[src/rtl/sevseg_pkg.sv]
// Shared constants and the BCD-to-segment decoder for the seven-segment counter.
package sevseg_pkg;

  localparam int MAX_DIGITS = 8;

  // Active-low segment patterns, bit order {g,f,e,d,c,b,a}
  localparam logic [6:0] SEG_0     = 7'h40;
  localparam logic [6:0] SEG_1     = 7'h79;
  localparam logic [6:0] SEG_2     = 7'h24;
  localparam logic [6:0] SEG_3     = 7'h30;
  localparam logic [6:0] SEG_4     = 7'h19;
  localparam logic [6:0] SEG_5     = 7'h12;
  localparam logic [6:0] SEG_6     = 7'h02;
  localparam logic [6:0] SEG_7     = 7'h78;
  localparam logic [6:0] SEG_8     = 7'h00;
  localparam logic [6:0] SEG_9     = 7'h10;
  localparam logic [6:0] SEG_BLANK = 7'h7F;

  function automatic logic [6:0] bcd2seg(input logic [3:0] d);
    case (d)
      4'd0:    return SEG_0;
      4'd1:    return SEG_1;
      4'd2:    return SEG_2;
      4'd3:    return SEG_3;
      4'd4:    return SEG_4;
      4'd5:    return SEG_5;
      4'd6:    return SEG_6;
      4'd7:    return SEG_7;
      4'd8:    return SEG_8;
      4'd9:    return SEG_9;
      default: return SEG_BLANK;
    endcase
  endfunction

endpackage

[src/rtl/clk_enable_div.sv]
// Divides the clock into a registered one-cycle enable pulse every DIV cycles;
// the first pulse is visible in the DIV-th cycle after reset release.
module clk_enable_div #(
  parameter int DIV = 2
) (
  input  logic clk,
  input  logic rst_n,
  output logic tick
);

  localparam int CW = (DIV > 2) ? $clog2(DIV) : 1;

  logic [CW-1:0] cnt;

  always_ff @(posedge clk or negedge rst_n) begin
    if (!rst_n) begin
      cnt  <= '0;
      tick <= 1'b0;
    end else begin
      if (cnt == CW'(DIV - 1)) cnt <= '0;
      else                     cnt <= cnt + 1'b1;
      tick <= (cnt == CW'(DIV - 2));
    end
  end

endmodule

[src/rtl/seven_seg_mux_counter.sv]
// N-digit BCD up/down counter with multiplexed common-anode seven-segment scan.
// Define SEVSEG_LZB_EN to blank leading zeros on digits above digit 0.
module seven_seg_mux_counter
  import sevseg_pkg::*;
#(
  parameter int BOARD_FREQ = 50_000_000,
  parameter int TICK_HZ    = 1,
  parameter int SCAN_HZ    = 1000,
  parameter int DIGITS     = 4
) (
  input  logic                  Clk,
  input  logic                  Clr_n,
  input  logic                  En,
  input  logic                  Up,
  input  logic                  Load,
  input  logic [4*DIGITS-1:0]   Load_val,
  output logic [4*DIGITS-1:0]   Bcd,
  output logic                  Wrap,
  output logic [6:0]            Seg,
  output logic [DIGITS-1:0]     an
);

  localparam int TICK_DIV = BOARD_FREQ / TICK_HZ;
  localparam int SCAN_DIV = BOARD_FREQ / SCAN_HZ;
  localparam int IDX_W    = (DIGITS > 1) ? $clog2(DIGITS) : 1;

  if (DIGITS < 1 || DIGITS > MAX_DIGITS) begin : g_digits_range
    $error("DIGITS out of range");
  end

  logic              count_tick;
  logic              scan_tick;
  logic [4*DIGITS-1:0] load_clean;
  logic [4*DIGITS-1:0] count_next;
  logic              count_wrap;
  logic [3:0]        digit;
  logic              carry;
  logic [IDX_W-1:0]  scan_idx;
  logic [IDX_W-1:0]  scan_next;
  logic              scan_started;
  logic [6:0]        seg_digit [DIGITS];

  clk_enable_div #(.DIV(TICK_DIV)) u_count_div (
    .clk   (Clk),
    .rst_n (Clr_n),
    .tick  (count_tick)
  );

  clk_enable_div #(.DIV(SCAN_DIV)) u_scan_div (
    .clk   (Clk),
    .rst_n (Clr_n),
    .tick  (scan_tick)
  );

  for (genvar gi = 0; gi < DIGITS; gi++) begin : g_digit
    logic [3:0] val;
    assign val = Bcd[4*gi +: 4];
    assign load_clean[4*gi +: 4] = (Load_val[4*gi +: 4] > 4'd9) ? 4'd0 : Load_val[4*gi +: 4];
`ifdef SEVSEG_LZB_EN
    if (gi > 0) begin : g_lzb
      assign seg_digit[gi] = (Bcd[4*DIGITS-1:4*gi] == '0) ? SEG_BLANK : bcd2seg(val);
    end else begin : g_lsd
      assign seg_digit[gi] = bcd2seg(val);
    end
`else
    assign seg_digit[gi] = bcd2seg(val);
`endif
  end

  // Ripple carry/borrow through the digits; a carry out of the top digit is a wrap.
  always_comb begin
    count_next = Bcd;
    carry      = 1'b1;
    digit      = 4'd0;
    for (int i = 0; i < DIGITS; i++) begin
      digit = Bcd[4*i +: 4];
      if (carry) begin
        if (Up) begin
          if (digit == 4'd9) digit = 4'd0;
          else begin
            digit = digit + 4'd1;
            carry = 1'b0;
          end
        end else begin
          if (digit == 4'd0) digit = 4'd9;
          else begin
            digit = digit - 4'd1;
            carry = 1'b0;
          end
        end
      end
      count_next[4*i +: 4] = digit;
    end
    count_wrap = carry;
  end

  // The very first scan tick lands on digit 0 instead of advancing past it.
  always_comb begin
    if (!scan_started)                        scan_next = '0;
    else if (scan_idx == IDX_W'(DIGITS - 1))  scan_next = '0;
    else                                      scan_next = scan_idx + 1'b1;
  end

  always_ff @(posedge Clk or negedge Clr_n) begin
    if (!Clr_n) begin
      Bcd          <= '0;
      Wrap         <= 1'b0;
      Seg          <= SEG_BLANK;
      an           <= '1;
      scan_idx     <= '0;
      scan_started <= 1'b0;
    end else begin
      Wrap <= 1'b0;
      if (Load) begin
        Bcd <= load_clean;
      end else if (count_tick && En) begin
        Bcd  <= count_next;
        Wrap <= count_wrap;
      end
      if (scan_tick) begin
        scan_idx     <= scan_next;
        scan_started <= 1'b1;
        an           <= ~(DIGITS'(1) << scan_next);
        Seg          <= seg_digit[scan_next];
      end
    end
  end

endmodule

[config.mk]
export PLATFORM = asap7
export DESIGN_NAME = seven_seg_mux_counter
export DESIGN_NICKNAME = d
export VERILOG_FILES = /design/src/rtl/sevseg_pkg.sv /design/src/rtl/clk_enable_div.sv /design/src/rtl/seven_seg_mux_counter.sv
export SDC_FILE = /design/constraint.sdc
export NUM_CORES = 1
export LEC_CHECK = 0
export BUFFER_PORTS_ARGS = -buffer_cell BUFx2_ASAP7_75t_R
export CAP_MARGIN = 20
export CORE_MARGIN = 1
export CORE_UTILIZATION = 65
export CORNER = TC
export DETAILED_ROUTE_END_ITERATION = 12
export GPL_ROUTABILITY_DRIVEN = 1
export PLACE_DENSITY = 0.88
export SYNTH_ARGS = -nofsm -noshare
export SYNTH_HDL_FRONTEND = slang
export SYNTH_SLANG_ARGS = --single-unit
[constraint.sdc]
# times in ps, capacitances in fF
create_clock -name Clk -period 870 [get_ports Clk]
set_input_delay 174 -clock Clk [delete_from_list [all_inputs] [get_ports Clk]]
set_output_delay 174 -clock Clk [all_outputs]
set_load 3 [all_outputs]
# Word-level counts from Yosys, hierarchy flattened
# Memories as Yosys holds them, arrays and structs flattened.
# Index checks and enable logic that the tools add are counted.
[word_totals]
reg_bits = 75
mem_bits_ro = 448
in_bits = 21
out_inout_bits = 28
word_cells = 102
mem_count = 4
[op_classes]
n_addsub = 11
order_cmp = 5
eq_ne = 9
shift = 1
mux = 45
bitwise = 2
reduce_logical = 12
[mem_list]
columns = ["memory", "depth", "word_bits", "rd", "rd_clocked_by_memory_dff", "write_ports", "line", "text"]
rows = [
  ["(name not given)", 16, 7, 1, 0, 0, "sevseg_pkg.sv:20", "case (d)"],
  ["(name not given)", 16, 7, 1, 0, 0, "sevseg_pkg.sv:20", ""],
  ["(name not given)", 16, 7, 1, 0, 0, "sevseg_pkg.sv:20", ""],
  ["(name not given)", 16, 7, 1, 0, 0, "sevseg_pkg.sv:20", ""],
]
[op_table]
columns = ["operator", "n"]
rows = [
  ["two-way mux 4 bit", 19],
  ["equality test 26 bit, second input constant", 2],
  ["two-way mux 16 bit", 3],
  ["equality test 16 bit, second input constant", 2],
  ["adder 26 x 1 -> 26 bit, second input constant", 1],
  ["two-way mux 26 bit", 1],
  ["two-way mux 1 bit", 17],
  ["adder 16 x 1 -> 16 bit, second input constant", 1],
  ["adder 4 x 1 -> 4 bit, second input constant", 4],
  ["equality test 4 bit, second input constant", 4],
  ["greater-than comparator 4 bit, second input constant", 4],
  ["logical NOT 4 bit", 4],
  ["subtractor 4 x 1 -> 4 bit, second input constant", 4],
  ["binary-select mux 7 bit (select 2 bit)", 1],
  ["two-way mux 7 bit", 2],
  ["nonzero test 2 bit", 4],
  ["AND reduction 2 bit", 3],
  ["two-way mux 2 bit", 2],
  ["inverter 4 bit", 1],
  ["left shift 1 x 2 -> 4 bit, first input constant", 1],
  ["greater-or-equal comparator 3 bit, second input constant", 1],
  ["inverter 2 -> 3 bit", 1],
  ["adder 2 x 1 -> 2 bit, second input constant", 1],
  ["equality test 2 bit, second input constant", 1],
  ["logical AND 1 bit", 1],
]

# Longest topological paths before layout
# Gate-level depths: netlist of the first run.
[depth]
word_depth = 8
mapped_depth = 8
mapped_depth_nobuf = 6

# Cells and area by module
# From an unflattened synthesis of the first run, not the netlist that was laid out.
[hier_totals]
hier_cells = 555
area_unflattened_um2 = 75.349
[modules_own_cells]
columns = ["module", "n_inst", "cells_each", "area_per_inst_um2", "seq_area_each_um2"]
rows = [
  ["seven_seg_mux_counter", 1, 370, 44.323, 11.751],
  ["clk_enable_div at u_count_div", 1, 120, 19.610, 10.235],
  ["clk_enable_div at u_scan_div", 1, 65, 11.416, 6.444],
]

# Worst setup path after synthesis of the first run
# Ideal clock, no wire load.
[synth_path]
kind = "in2reg"
from = "in Up"
to = "reg Bcd[15]"
setup_time_ps = 28.6
arrival_ps = 348.4
t_required_ps = 841.4
path_slack_ps = 493.0
cell_stages = 6
path_buffers = 0
path_cell_list = "INVx1 > AND3x1 > OA21x2 > AND4x1 > NOR2x1 > AOI221x1"
[synth_between]
elab_chain_cells = 5
elab_cells_between_ends = 11
classes_between = "9 x mux; 2 x reduce/logical"
[synth_rtl]
columns = ["element", "line", "text"]
rows = [
  ["from (decl)", "seven_seg_mux_counter.sv:14", "input logic Up,"],
  ["two-way mux 1 bit", "seven_seg_mux_counter.sv:78", "if (Up) begin"],
  ["two-way mux 1 bit (2 in series)", "seven_seg_mux_counter.sv:77", "if (carry) begin"],
  ["nonzero test 2 bit (no source line)", "--", ""],
  ["AND reduction 2 bit (no source line)", "--", ""],
  ["to (signal assigned)", "seven_seg_mux_counter.sv:115", "Bcd <= load_clean;"],
  ["to (signal assigned)", "seven_seg_mux_counter.sv:117", "Bcd <= count_next;"],
  ["to (decl)", "seven_seg_mux_counter.sv:17", "output logic [4*DIGITS-1:0] Bcd,"],
]
# Parallel ways exist; a longest one is shown, timed or not. The select of a mux whose other input is x is not followed.
# A chain may end at the register's enable or synchronous reset.

# Final worst setup path of the first run
[layout_path]
from = "reg Bcd[3]"
to = "out Bcd[3]"
# No word-level cell between the ends.

==> flow_metrics.tcl, run 1 <==
set metrics [dict create \
    status "finished clean" \
    layoutNonFillerInstCount 733 \
    portBuffers 48 \
    first_pass_iters 4 \
    worstPathRequired_ps 696 \
    final_hold_viol_count 0 \
    grt.total_usage_pct 10.7 \
    yosys_register_bits 75 \
    crit-reg2reg-launch "Bcd[3]$_DFFE_PN0P_" \
    end_kind "output port" \
    pwr-share-clk_pct 30.5 \
    fmaxAchievable_mhz 2220 \
    tightest_slew_ps 134 \
    min_period_ps 451 \
    crit_fanout 17 \
    num_vias 5527 \
    core_um2 111 \
    hold_start "Seg[2]$_DFFE_PN1P_" \
    synth_comb_area_leader "simple AND/OR/NAND/NOR gates" \
    cts_buffer_depth 2 \
    p_sw_share_pct 39.9 \
    ant_nets 0 \
    clk_latency_ps 68 \
    slew_headroom_pct 58.2 \
    numCtsBuffers 9 \
    p_switching_mw 0.0795 \
    dp.cells 717 \
    antennaDiodeCount 0 \
    crit_path_top_delay_cell "DFFASRHQNx1" \
    die_w_um 12.6 \
    wl_per_cell_um 1.89 \
    postCtsResizedCells 0 \
    path_class "flop to output port" \
    die_h_um 12.6 \
    peakVddDrop_uv 1270 \
    clk_pin_slew_ps 40 \
    drive_above_1_share_pct 28.5 \
    seqPwrFrac_pct 38.9 \
    min_path_type "flop to flop" \
    start_kind "flop" \
    synth_compound_area_share_pct 20.1 \
    setup_violations 0 \
    overflow 0 \
    period_share_pct 51.9 \
    syn_inst 549 \
    clkSinkCount 75 \
    yosysSeqAreaShare_pct 38.8 \
    grt_pass1_wl_mm 2.29 \
    power.total_mw 0.199 \
    leakagePower_nw 59.5 \
    finalClockSkew_ps 7.05 \
    p_comb_share_pct 30.6 \
    num-fill-cells 570 \
    ys_types 38 \
    drv_cap 0 \
    ys.flop_type "DFFASRHQNx1" \
    area_growth_pct 11.9 \
    slowest_delay_ps 120 \
    drv_slew 0 \
    cts_post_setup_buffers_inserted 0 \
    rsz0062_at_grt "no" \
    io_pins 49 \
    start_util_pct 65.7 \
    async_reset_ff_share_pct 100 \
    cp-startpoint "Bcd[3]$_DFFE_PN0P_" \
    synth_fa_ha_area_share_pct 0 \
    htreeDepth 3 \
    multi_input_area_um2 39.9 \
    post_drt_via_cell_ratio 7.54 \
    place.gp.congestion 0.599 \
    synth-simple-area-share_pct 26.4 \
    drt_iter0_drc 129 \
    synth_area_per_cell_um2 0.133 \
    drc 0 \
    p_int_mw 0.120 \
    grt_pass1_vias 4950 \
    worstPathArrival_ps 277 \
    final-seq-area_um2 28.4 \
    cts-root-buf "BUFx2" \
    synth_xor_area_share_pct 7.95 \
    drt-total-wl_mm 1.39 \
    final_nets 672 \
    row_count 39 \
    grt_max_degree 76 \
    die-area_um2 159 \
    synth_area_um2 73.2 \
    tns_ps 0 \
    p_per_area_mw_per_mm2 2430 \
    synth_warnings 1 \
    cts_hold_buf 0 \
    whs_ps 54.2 \
    cts_tree "done" \
    path_cells "INVx1 -> BUFx2" \
    dp_hpwl_mm 1.01 \
]
cell usage in the layout (no fill, tap or decap), types with 15 or more instances in the layout:
cell type,count
AND3x1,34
AND2x2,22
BUFx2,57
TIEHIx1,75
AND4x1,17
AO21x1,52
XOR2x2,19
DFFASRHQNx1,75
OAI21x1,17
OR2x2,15
OA211x2,19
INVx1,54
NOR2x1,26
OA21x2,26
OR3x1,43
NAND2x1,28
power by group through the flow:
stage	Combinational (mW)	Clock, mW	Sequential (mW)
finish	0.0610	0.0608	0.0775
global route	0.0636	0.0643	0.0780
CTS	0.0598	0.0612	0.0773
detailed placement	0.0596	0	0.0797
global placement	0.0589	0	0.0795
floorplan	0.0600	0	0.0699
critical path, delay by kind of cell, from the launching register on:
| kind | cells | cell delay [ps] |
|---|---|---|
| buffers and inverters | 2 | 90 |
| DFF | 1 | 120 |
final timing paths:
| check | cells after the start | slack (ps) | to |
|---|---|---|---|
| max | 2 | 419 | Bcd[3] |
| min | 1 | 54 | Seg[2]$_DFFE_PN1P_ |
| max reg2reg | 6 | 499 | Bcd[15]$_DFFE_PN0P_ |
| min reg2reg | 1 | 54 | Seg[2]$_DFFE_PN1P_ |
| max in group asynchronous | 3 | 641 | Bcd[4]$_DFFE_PN0P_ |
| min in group asynchronous | 2 | 125 | u_scan_div.cnt[7]$_DFF_PN0_ |
routing by layer:
metal	wire [µm]	vias to the layer above	GRT usage [%]
M4	144	55	2.24
M3	737	398	22.1
M2	457	3038	24.6
M1	-	2034	-
M6	1	0	0
M7	0	-	0
M5	46	2	3.24
through the flow:
step | setup WS (ps) | cell area (µm²) | utilization [%]
after global placement | 381 | 79.8 | 71.6
after CTS | 421 | 81.5 | 73.1
after global routing | 407 | 81.9 | 73.5
after detailed placement | 376 | 79.8 | 71.6
after floorplan | 493 | 76.4 | -
final | 419 | 81.9 | 73.5
cells in the mapped netlist, drive strengths merged, types with 2 or more instances:
master,instances,area [µm²]
OAI21,17,1.98
BUF,33,2.48
OR4,15,1.55
OR5,5,0.598
OA211,19,2.22
OR2,16,1.43
INV,54,2.36
AOI21,10,1.17
OA21,26,2.65
XNOR2,16,2.60
NAND2,28,2.45
AO221,3,0.437
AO21,52,4.55
AO32,6,0.700
AOI211,2,0.350
OR3,44,3.86
AND3,35,3.08
AND4,17,1.74
AND2,22,1.92
XOR2,20,3.22
NOR2,26,2.27
DFFASRHQN,75,28.4
area by class of cell:
type                            count  area share [%]
Clock buffer                       11            1.30
Clock inverter                      4           0.712
Inverter                           54            2.88
Multi-Input combinational cell    386            48.7
Sequential cell                    75            34.7
Tap cell                           78            2.78
Tie cell                           75            4.01
Timing Repair Buffer               50            4.91
cell families (layout without fill, tap and decap cells):
kind of cell,Yosys count,after routing
AND/OR/NAND/NOR,211,211
AO/OA/AOI/OAI,139,139
buffers and inverters,87,119
flip-flops,75,75
XOR/XNOR,36,36
other,1,75
state kept, by name (all words and copies together) (netlist names):
register and cells:
Wrap 1, scan_started 1, an 4, scan_idx 2, Seg 7, u_scan_div.tick 1
u_scan_div.cnt 16, u_count_div.cnt 26, Bcd 16, u_count_div.tick 1
No activity file was read; power rests on OpenSTA's default activity.
==> inputs of run 2 (changes only) <==
- CORE_UTILIZATION: 65 -> 61
- PLACE_DENSITY: 0.88 -> 0.83
- clock period: 870 -> 455 ps (I/O delays scaled with it)
==> flow_metrics.tcl, run 2 (synthesis results as in run 1) <==
set metrics [dict create \
    status "finished clean" \
    die_h_um 13.0 \
    numCtsBuffers 9 \
    drt_iter0_drc 161 \
    wl_per_cell_um 1.81 \
    leakagePower_nw 59.7 \
    largest_reg_flops 26 \
    wl_m3_um 696 \
    min_period_ps 353 \
    start_kind "flop" \
    layoutNonFillerInstCount 739 \
    area_growth_pct 12.2 \
    antennaDiodeCount 0 \
    first_pass_iters 4 \
    drive_above_1_share_pct 29.0 \
    tns_ps 0 \
    end_kind "output port" \
    cp_top_family "flip-flops" \
    fmaxAchievable_mhz 2840 \
    num_vias 5399 \
    top_layer "M5" \
    multi_input_area_um2 39.9 \
    grt.total_usage_pct 9.91 \
    min_path_type "input pin to flop" \
    cts_tree "done" \
    clk_latency_ps 64 \
    drv_cap 0 \
    p_per_area_mw_per_mm2 4720 \
    top_register "u_count_div.cnt" \
    cts_buffer_depth 2 \
    layout_common_cells "DFFASRHQNx1 (75), TIEHIx1 (75), INVx1 (54)" \
    clk_pin_slew_ps 27 \
    routed-wl-m4_um 145 \
    core_um2 118 \
    num-fill-cells 620 \
    path_class "flop to output port" \
    portBuffers 48 \
    slew_headroom_pct 23.3 \
    start_util_pct 62.1 \
    row_count 40 \
    final_nets 676 \
    place.gp.congestion 0.590 \
    cts_hold_buf 0 \
    clkSinkCount 75 \
    crit_fanout 15 \
    grt_max_degree 48 \
    crit_buf_inv 2 \
    io_pins 49 \
    slowest_delay_ps 114 \
    worstPathArrival_ps 262 \
    whs_ps 52.3 \
    finalClockSkew_ps 4.92 \
    cts-root-buf "BUFx4" \
    tightest_slew_ps 246 \
    worstPathRequired_ps 364 \
    drc 0 \
    period_share_pct 77.5 \
    overflow 0 \
    grt_pass1_vias 4754 \
    cts_post_setup_buffers_inserted 0 \
    crit_path_top_delay_cell "DFFASRHQNx1" \
    htreeDepth 3 \
    path_cells "INVx1 -> BUFx2" \
    peakVddDrop_uv 2450 \
    reg_top3 "u_count_div.cnt: 26 flops, Bcd: 16 flops, u_scan_div.cnt: 16 flops" \
    rsz0062_at_grt "no" \
    m2_length_um 461 \
    final_hold_viol_count 0 \
    setup_violations 0 \
    final-seq-area_um2 28.4 \
    dp_hpwl_um 996 \
    fin_util_pct 69.7 \
    postCtsResizedCells 0 \
    grt_pass1_wl_mm 2.20 \
    die-area_um2 168 \
    drv_slew 0 \
    die_w_um 13.0 \
    ant_nets 0 \
    dp.cells 724 \
    post_drt_via_cell_ratio 7.31 \
    drt-total-wl_mm 1.34 \
]
run 2: cell types whose count changed in the layout (fill, tap and decap cells not counted), sizes merged:
cell,before,now
INV,57,58
BUF,61,64
run 2: metal layers:
metal	vias to the layer above	GRT usage, %
M1	2041	-
M2	2961	22.9
M3	358	20.5
M4	39	2.30
M5	0	2.87
M6	0	0
M7	-	0
run 2: report_power, final:
part	internal (mW)	leakage, nW	total, mW	switching, mW
Sequential	0.126	11.4	0.146	0.0204
Clock	0.0505	1.88	0.123	0.0722
Combinational	0.0608	46.4	0.119	0.0578
run 2: final timing paths:
path | startpoint | to | slack (ps) | cells past startpoint
max | Bcd[10]$_DFFE_PN0P_ | Bcd[10] | 102 | 2
min | Load_val[14] | Bcd[15]$_DFFE_PN0P_ | 52 | 3
max reg2reg | u_count_div.cnt[4]$_DFF_PN0_ | u_count_div.cnt[22]$_DFF_PN0_ | 115 | 6
min reg2reg | Seg[1]$_DFFE_PN1P_ | Seg[1]$_DFFE_PN1P_ | 56 | 1
max in group asynchronous | Clr_n | u_count_div.cnt[16]$_DFF_PN0_ | 277 | 2
min in group asynchronous | Clr_n | u_scan_div.cnt[3]$_DFF_PN0_ | 69 | 1
run 2: worst reg2reg max path, stage delays in order (launching register included):
cell	delay (ps)
DFFASRHQNx1	75
OR5x2	68
OR3x2	47
OR3x1	51
OR3x1	41
NAND2x1	14
AND3x2	29
run 2: through the flow:
step / setup WS, ps / area, µm² / total power, mW
floorplan: 127 / 76.4 / 0.248
global placement: 98.1 / 80.4 / 0.266
detailed placement: 91.7 / 80.4 / 0.267
CTS: 104 / 82.1 / 0.388
global route: 94.8 / 82.1 / 0.401
finish: 102 / 82.1 / 0.387
run 2: layout make-up:
cell class,count,area share (%)
multi-input combinational,386,48.6
sequential,75,34.6
timing repair buffer,54,4.97
tie,75,3.99
inverter,54,2.88
tap,80,2.84
clock buffer,10,1.37
clock inverter,5,0.781
==> inputs of run 3 (changes only) <==
- clock period: 455 -> 355 ps (I/O delays scaled with it)
==> flow_metrics.tcl, run 3 (synthesis results as in run 1) <==
set metrics [dict create \
    use_m3_pct 21.7 \
    start_util_pct 62.1 \
    postCtsResizedCells 0 \
    post_drt_via_cell_ratio 7.33 \
    status "finished clean" \
    io_pins 49 \
    whs_ps 21.4 \
    dp_hpwl_mm 1.09 \
    tns_ps 0 \
    top_register "u_count_div.cnt" \
    setup_violations 0 \
    power.total_mw 0.522 \
    peakVddDrop_uv 3720 \
    row_count 40 \
    ant_nets 0 \
    first_pass_iters 4 \
    min_path_type "input pin to async pin" \
    grt.total_usage_pct 10.4 \
    cp_top_family "simple AND/OR/NAND/NOR gates" \
    clk_pin_slew_ps 27 \
    m4_usage_pct 2.06 \
    place.gp.congestion 0.547 \
    path_class "flop to flop" \
    wl_per_cell_um 1.86 \
    start_kind "flop" \
    end_kind "flop" \
    cts_buffer_depth 2 \
    drc 0 \
    crit_buf_inv 0 \
    drv_cap 0 \
    slowest_delay_ps 71 \
    cts-root-buf "BUFx4" \
    worstPathRequired_ps 404 \
    cts_post_setup_buffers_inserted 0 \
    reg_top3 "u_count_div.cnt: 26 flops, Bcd: 16 flops, u_scan_div.cnt: 16 flops" \
    fmaxAchievable_mhz 2970 \
    final_nets 701 \
    overflow 0 \
    drt_iter0_drc 123 \
    grt_pass1_vias 4945 \
    area_growth_pct 15.5 \
    die_h_um 13.0 \
    rsz0062_at_grt "no" \
    cp_common_cell "OR3x1" \
    slew_headroom_pct 58.7 \
    finalClockSkew_ps 5.40 \
    crit_fanout 6 \
    drv_slew 0 \
    die-area_um2 168 \
    clk_latency_ps 66 \
    period_share_pct 94.7 \
    htreeDepth 3 \
    antennaDiodeCount 0 \
    crit_path_top_delay_cell "DFFASRHQNx1" \
    clkSinkCount 75 \
    num_vias 5604 \
    leakagePower_nw 63.5 \
    cts_hold_buf 0 \
    die_w_um 13.0 \
    layout_common_cells "DFFASRHQNx1 (75), TIEHIx1 (75), INVx1 (54)" \
    portBuffers 48 \
    grt_max_degree 30 \
    grt.m2_usage_pct 24.6 \
    cts_tree "done" \
    core_um2 118 \
    worstPathArrival_ps 385 \
    numCtsBuffers 9 \
    drt-total-wl_mm 1.42 \
    tightest_slew_ps 132 \
    grt_pass1_wl_mm 2.30 \
    busiest_layer "M2" \
    min_period_ps 336 \
    p_per_area_mw_per_mm2 6180 \
    path_cells "OR5x2 -> OR3x2 -> OR3x1 -> OR3x1 -> NAND2x1 -> AND3x2" \
    largest_reg_flops 26 \
    final_hold_viol_count 0 \
    drive_above_1_share_pct 31.7 \
]
run 3: cell types whose count changed in the layout (fill, tap and decap cells not counted), sizes merged:
cell  delta
BUF     +25
INV      +1
run 3: through the flow:
step                      cells  setup slack [ps]  cell area (µm²)  util [%]
final                       765              18.7             84.5      71.8
after global routing        765              10.6             84.5      71.8
after CTS                   765              19.6             84.5      71.8
after detailed placement    749              22.3             82.6      70.1
after global placement      749              30.2             82.6      70.1
after floorplan             623              26.7             76.4         -
run 3: final timing paths:
| kind | cells after the start | start | slack (ps) | end |
|---|---|---|---|---|
| min | 1 | Clr_n | 21 | Wrap$_DFF_PN0_ |
| min in group Clk | 3 | Load_val[14] | 32 | Bcd[15]$_DFFE_PN0P_ |
| max reg2reg | 6 | u_count_div.cnt[2]$_DFF_PN0_ | 19 | u_count_div.cnt[22]$_DFF_PN0_ |
| max in group asynchronous | 2 | Clr_n | 221 | u_count_div.cnt[13]$_DFF_PN0_ |
| max | 6 | u_count_div.cnt[2]$_DFF_PN0_ | 19 | u_count_div.cnt[22]$_DFF_PN0_ |
| min reg2reg | 1 | Seg[1]$_DFFE_PN1P_ | 57 | Seg[1]$_DFFE_PN1P_ |
run 3: power breakdown:
part | leakage [nW] | total (mW) | switching [mW] | internal (mW)
Sequential | 11.4 | 0.171 | 0.00992 | 0.161
Combinational | 49.9 | 0.179 | 0.0937 | 0.0853
Clock | 2.24 | 0.173 | 0.104 | 0.0689
Total | 63.5 | 0.522 | 0.207 | 0.315
run 3: worst register-to-register path: cells and delay by family (launching register included):
kind	cells	stage delay, ps
simple gates	6	250
flops	1	71
run 3: layout make-up:
cell class | instances | area, µm²
Tap cell | 80 | 2.33
Tie cell | 75 | 3.28
Clock inverter | 6 | 0.875
Inverter | 54 | 2.36
Fill cell | 625 | 33.3
Multi-Input combinational cell | 386 | 39.9
Sequential cell | 75 | 28.4
Clock buffer | 10 | 1.12
Timing Repair Buffer | 79 | 6.27
run 3: routing by layer:
layer  routed length (µm)  vias to the layer above
M1                      -                     2093
M2                    514                     3103
M3                    734                      370
M4                    142                       38
M5                     29                        0
M6                      0                        0
M7                      0                        -
